## config.mk

```make
export PLATFORM = asap7
export DESIGN_NAME = pipe_ctrl
export DESIGN_NICKNAME = d
export VERILOG_FILES = /design/src/rtl/cpu_types_pkg.sv /design/src/rtl/hazard_detect.sv /design/src/rtl/pipe_ctrl.sv
export SDC_FILE = /design/constraint.sdc
export NUM_CORES = 1
export LEC_CHECK = 0
export BUFFER_PORTS_ARGS = -buffer_cell BUFx2_ASAP7_75t_R
export CAP_MARGIN = 20
export CORE_MARGIN = 1.2
export CORE_UTILIZATION = 44
export CORNER = BC
export CTS_CLUSTER_DIAMETER = 50
export DETAILED_ROUTE_END_ITERATION = 8
export GPL_TIMING_DRIVEN = 1
export HOLD_SLACK_MARGIN = 3.0
export PLACE_DENSITY = 0.86
export SLEW_MARGIN = 15
export SYNTH_ARGS = -nofsm -noshare
export SYNTH_HDL_FRONTEND = slang
export SYNTH_SLANG_ARGS = --single-unit
```

## constraint.sdc

```tcl
# times in ps, capacitances in fF
create_clock -name CLK -period 335 [get_ports CLK]
set_input_delay 67 -clock CLK [delete_from_list [all_inputs] [get_ports CLK]]
set_output_delay 67 -clock CLK [all_outputs]
set_load 2 [all_outputs]
```

## src/rtl/cpu_types_pkg.sv

```systemverilog
// Shared CPU pipeline types: control FSM state, stage-control bundle and register-address width.
package cpu_types_pkg;

  localparam int unsigned RegAddrW = 5;

  typedef enum logic [1:0] {
    RUN   = 2'd0,
    DWAIT = 2'd1,
    HALT  = 2'd2
  } pipe_state_t;

  typedef struct packed {
    logic pc_en;
    logic ifid_en;
    logic idex_en;
    logic exmem_en;
    logic memwb_en;
    logic ifid_flush;
    logic idex_flush;
  } pipe_ctl_t;

  localparam pipe_ctl_t CtlAdvance = '{
    pc_en: 1'b1, ifid_en: 1'b1, idex_en: 1'b1, exmem_en: 1'b1, memwb_en: 1'b1,
    ifid_flush: 1'b0, idex_flush: 1'b0
  };

  localparam pipe_ctl_t CtlFreeze = '{
    pc_en: 1'b0, ifid_en: 1'b0, idex_en: 1'b0, exmem_en: 1'b0, memwb_en: 1'b0,
    ifid_flush: 1'b0, idex_flush: 1'b0
  };

endpackage

```

## src/rtl/hazard_detect.sv

```systemverilog
// Load-use hazard detector: a load in EX whose destination feeds the instruction in ID.
module hazard_detect
  import cpu_types_pkg::*;
(
  input  logic                idex_dren_i,
  input  logic [RegAddrW-1:0] idex_rt_i,
  input  logic [RegAddrW-1:0] ifid_rs_i,
  input  logic [RegAddrW-1:0] ifid_rt_i,
  output logic                load_use_o
);

  // Register 0 is hard-wired zero, so a load targeting it never creates a dependency.
  always_comb begin
    load_use_o = idex_dren_i && (idex_rt_i != '0) &&
                 ((idex_rt_i == ifid_rs_i) || (idex_rt_i == ifid_rt_i));
  end

endmodule

```

## src/rtl/pipe_ctrl.sv

```systemverilog
// Pipeline stall/flush controller with data-wait watchdog and halt latch.
// Optional performance counters are built when PIPE_PERF_EN is defined.
module pipe_ctrl
  import cpu_types_pkg::*;
#(
  parameter int unsigned WAIT_LIMIT = 64
) (
  input  logic                CLK,
  input  logic                RST,
  input  logic                ihit,
  input  logic                dhit,
  input  logic                dmemreq,
  input  logic                idex_DRen,
  input  logic [RegAddrW-1:0] idex_Rt,
  input  logic [RegAddrW-1:0] ifid_Rs,
  input  logic [RegAddrW-1:0] ifid_Rt,
  input  logic                brtaken,
  input  logic                halt_i,
  output logic                pc_en,
  output logic                ifid_en,
  output logic                ieen,
  output logic                exmem_en,
  output logic                memwb_en,
  output logic                ifid_flush,
  output logic                idex_flush,
  output logic                halt_o,
  output logic                err_timeout,
  output logic [31:0]         stall_cnt,
  output logic [31:0]         flush_cnt
);

  localparam int unsigned CntW = $clog2(WAIT_LIMIT + 1);
  localparam logic [CntW-1:0] WaitLimit = CntW'(WAIT_LIMIT);

  pipe_state_t     state_q, state_d;
  pipe_ctl_t       ctl;
  logic            load_use;
  logic            data_freeze;
  logic [CntW-1:0] wait_cnt_q, wait_cnt_d;
  logic            err_q, err_d;

  hazard_detect u_hazard_detect (
    .idex_dren_i (idex_DRen),
    .idex_rt_i   (idex_Rt),
    .ifid_rs_i   (ifid_Rs),
    .ifid_rt_i   (ifid_Rt),
    .load_use_o  (load_use)
  );

  // A freeze in DWAIT lifts in the same cycle dhit arrives.
  always_comb begin
    data_freeze = 1'b0;
    unique case (state_q)
      RUN:     data_freeze = dmemreq && !dhit;
      DWAIT:   data_freeze = !dhit;
      default: data_freeze = 1'b0;
    endcase
  end

  always_ff @(posedge CLK or posedge RST) begin
    if (RST) begin
      state_q <= RUN;
    end else begin
      state_q <= state_d;
    end
  end

  always_comb begin
    state_d = state_q;
    if (halt_i) begin
      state_d = HALT;
    end else begin
      unique case (state_q)
        RUN:     state_d = data_freeze ? DWAIT : RUN;
        DWAIT:   state_d = dhit ? RUN : DWAIT;
        HALT:    state_d = HALT;
        default: state_d = RUN;
      endcase
    end
  end

  // Freeze outranks everything, so flushes never leak out while stages are held.
  always_comb begin
    ctl = CtlAdvance;
    if ((state_q == HALT) || data_freeze) begin
      ctl = CtlFreeze;
    end else if (brtaken) begin
      ctl.ifid_flush = 1'b1;
      ctl.idex_flush = 1'b1;
    end else if (load_use) begin
      ctl.pc_en      = 1'b0;
      ctl.ifid_en    = 1'b0;
      ctl.idex_flush = 1'b1;
    end else if (!ihit) begin
      ctl.pc_en      = 1'b0;
      ctl.ifid_flush = 1'b1;
    end
  end

  assign pc_en      = ctl.pc_en;
  assign ifid_en    = ctl.ifid_en;
  assign ieen       = ctl.idex_en;
  assign exmem_en   = ctl.exmem_en;
  assign memwb_en   = ctl.memwb_en;
  assign ifid_flush = ctl.ifid_flush;
  assign idex_flush = ctl.idex_flush;
  assign halt_o     = (state_q == HALT);

  // Counter saturates at the limit so a long wait cannot wrap back below it.
  always_comb begin
    wait_cnt_d = '0;
    if (state_d == DWAIT) begin
      wait_cnt_d = (wait_cnt_q == WaitLimit) ? wait_cnt_q : wait_cnt_q + CntW'(1);
    end
    err_d = err_q || ((state_d == DWAIT) && (wait_cnt_d == WaitLimit));
  end

  always_ff @(posedge CLK or posedge RST) begin
    if (RST) begin
      wait_cnt_q <= '0;
      err_q      <= 1'b0;
    end else begin
      wait_cnt_q <= wait_cnt_d;
      err_q      <= err_d;
    end
  end

  assign err_timeout = err_q;

`ifdef PIPE_PERF_EN
  logic [31:0] stall_cnt_q, stall_cnt_d;
  logic [31:0] flush_cnt_q, flush_cnt_d;

  always_comb begin
    stall_cnt_d = stall_cnt_q;
    flush_cnt_d = flush_cnt_q;
    if (!ctl.pc_en && (state_q != HALT) && (stall_cnt_q != '1)) begin
      stall_cnt_d = stall_cnt_q + 32'd1;
    end
    if (ctl.idex_flush && (flush_cnt_q != '1)) begin
      flush_cnt_d = flush_cnt_q + 32'd1;
    end
  end

  always_ff @(posedge CLK or posedge RST) begin
    if (RST) begin
      stall_cnt_q <= '0;
      flush_cnt_q <= '0;
    end else begin
      stall_cnt_q <= stall_cnt_d;
      flush_cnt_q <= flush_cnt_d;
    end
  end

  assign stall_cnt = stall_cnt_q;
  assign flush_cnt = flush_cnt_q;
`else
  assign stall_cnt = '0;
  assign flush_cnt = '0;
`endif

endmodule

```

==> results.json <==
{
  "ctsResizeCount": 0,
  "fin_crit_ps": 269,
  "fp.dieW_um": 8.24,
  "final_common_cell": "TIELOx1",
  "detail_route.vias_per_cell": 4.68,
  "cp-start-kind": "input port",
  "initial_core_util_pct": 45.7,
  "syn_to_final_growth_pct": 14.8,
  "outcome": "finished clean",
  "groute.usage.overall_pct": 5.16,
  "max_slew_margin_pct": 81.2,
  "layout.nets": 201,
  "synth_warnings": 1,
  "rsz0062_at_grt": "false",
  "synth_comb_area_leader": "buffers and inverters",
  "cts.root.buffer_cell": "BUFx2",
  "synth_simple_gate_area_share_pct": 18.0,
  "cpMaxStageDelayCell": "OR5x1",
  "vias": 1024,
  "slowest_delay_ps": 38,
  "rows": 21,
  "cts_hold_buf": 0,
  "utilization_pct": 52.5,
  "portBuffers": 31,
  "final.setup_skew_ps": 1.89,
  "core-area_sq_um": 32.8,
  "wl_per_cell_um": 1.33,
  "switchingPower_uw": 35.7,
  "seqPwrFrac_pct": 26.1,
  "dieArea_sq_um": 67.8,
  "mappedNetlistArea_sq_um": 15.0,
  "max_freq_mhz": 3720,
  "post-cts-setup-buffer-count": 0,
  "end_kind": "primary output",
  "diodes": 0,
  "synth_top_area_share_pct": 32.1,
  "grt_max_degree": 11,
  "maxCapViolCount": 0,
  "synth.area.top_cells": "BUFx2 32%, DFFASRHQNx1 25%, XOR2x2 13%, AND2x2 4.1%, OR5x1 3.1%",
  "drc": 0,
  "synth_ff_type": "DFFASRHQNx1",
  "grt_pass1_vias": 1103,
  "crit_path_frequent_cell": "BUFx2",
  "drt_first_pass_iters": 2,
  "ys_seq_elements": 10,
  "io_pins": 96,
  "synth.largest_area_cell": "BUFx2",
  "synth_fa_ha_area_share_pct": 0,
  "hold_class": "in -> async",
  "synth-compound-area-share_pct": 8.07,
  "dpl.hpwl_um": 274,
  "cts_buffers": 3,
  "overflow": 0,
  "fin_setup_tns_ps": 0,
  "p_int_uw": 62.4,
  "cts-htree-levels": 1,
  "power_density_mw_per_mm2": 5700,
  "clock_path_buffers": 2,
  "crit_fanout": 3,
  "avgSynthCellArea_sq_um": 0.110,
  "ys_seq_area_share_pct": 25.3,
  "clock_latency_ps": 29,
  "crit_type": "in -> out",
  "cp.required_ps": 268,
  "finalHoldViolations": 0,
  "synth_cell_types": 23,
  "cts_tree": "built",
  "arrival_ps": 202,
  "die_y_um": 8.24,
  "layout_common_cells": "64 x TIELOx1, 34 x BUFx2, 12 x XOR2x2, 10 x DFFASRHQNx1, 10 x TIEHIx1",
  "clkSlewWorstSetupHoldPaths_ps": 15,
  "gp_congestion": 0.462,
  "grt_pass1_wl_um": 428,
  "final_area_sq_um": 17.2,
  "tightest_slew_ps": 60.3,
  "timing.final.crit_share_pct": 80.3,
  "clock-sinks": 10,
  "clockPowerShare_pct": 41.7,
  "p_leak_uw": 0.00780,
  "synth_xor_area_share_pct": 13.9,
  "wl_um": 292,
  "vdd_drop_max_mv": 2.57,
  "switching_share_pct": 36.4,
  "async_flop_share_pct": 100,
  "power_frac_comb_pct": 32.3,
  "crit_chain": "BUFx2 -> XOR2x2 -> OR5x1 -> AO211x2 -> OA211x2 -> BUFx2",
  "drt_iter0_markers": 17,
  "layout-drive-gt1-share_pct": 33.9,
  "n_fill_cell": 213,
  "ant_nets": 0,
  "finalMaxSlewViolations": 0,
  "setup_viol": 0,
  "synthCells": 136,
  "dpl-instance-area_sq_um": 16.8
}
[routing by layer]
metal	wire, um	up-vias	global-route usage (%)	part of all wire (%)
M3	108	114	8.50	37
M7	0	-	0	0
M4	49	60	3.53	17
M6	0	0	0	0
M5	62	0	6.33	21
M1	-	380	-	-
M2	72	470	7.90	25
[synthesized netlist by cell type (3+ instances only)]
master,n
BUFx2,66
XOR2x2,12
DFFASRHQNx1,10
AND2x2,7
INVx1,7
AND3x1,5
NAND2x1,4
OR5x1,4
AOI21x1,3
[worst max-delay path: cells and delay by family]
| kind | cells | cell delay [ps] |
|---|---|---|
| compound gates | 2 | 46 |
| xor+xnor | 1 | 19 |
| buf+inv | 2 | 30 |
| simple gates | 1 | 38 |
[final timing paths]
path / from / depth (start not counted) / slack [ps] / end
setup reg to reg: wait_cnt_q[0] / 4 / 170 / wait_cnt_q[6]
hold reg to reg: wait_cnt_q[4] / 2 / 51 / wait_cnt_q[4]
min in group CLK: halt_i / 2 / 50 / state_q[1]
setup / recovery: idex_Rt[0] / 6 / 66 / pc_en
hold / removal: RST / 2 / 49 / err_timeout
max in group asynchronous: RST / 2 / 274 / wait_cnt_q[5]
[flip-flops by register name (all words and copies together), names as in the netlist]
signal	cells
err_timeout	1
state_q	2
wait_cnt_q	7
[per-stage QoR]
| step | power (uW) | cells | worst slack (ps) | hold WS (ps) |
|---|---|---|---|---|
| after floorplan | 65.1 | 208 | 97.6 | 48.5 |
| after detailed placement | 56.9 | 215 | 66.1 | 50.3 |
| final | 98.1 | 219 | 66.1 | 48.8 |
| after CTS | 97.4 | 219 | 66.0 | 49.0 |
| after global placement | 56.8 | 215 | 67.1 | 50.3 |
| after global routing | 102 | 219 | 63.0 | 48.4 |
[area by class of cell]
cell class	instances	area, sq um	area share (%)
multi-input cells	51	5.99	34.8
flip-flops and latches	10	3.79	22.0
repair buffers	31	2.26	13.1
inverters	7	0.306	1.78
well taps	42	1.22	7.12
tie cells	74	3.24	18.8
clock buffers	4	0.394	2.29
[power groups by stage]
stage               Clock, uW  Combinational (uW)  Sequential (uW)
floorplan                   0                38.9             26.2
global placement            0                30.6             26.2
detailed placement          0                30.6             26.2
CTS                      41.2                30.7             25.6
global route             43.2                33.5             25.5
finish                   40.9                31.6             25.6
[cells by family (layout without fill, tap and decap cells)]
logic type | after synthesis | count (layout)
buffers and inverters | 73 | 42
flip-flops | 10 | 10
AND/OR/NAND/NOR | 28 | 28
AO/OA/AOI/OAI | 10 | 10
other | 2 | 74
XOR/XNOR | 13 | 13
No activity file was read; power rests on OpenSTA's default activity.
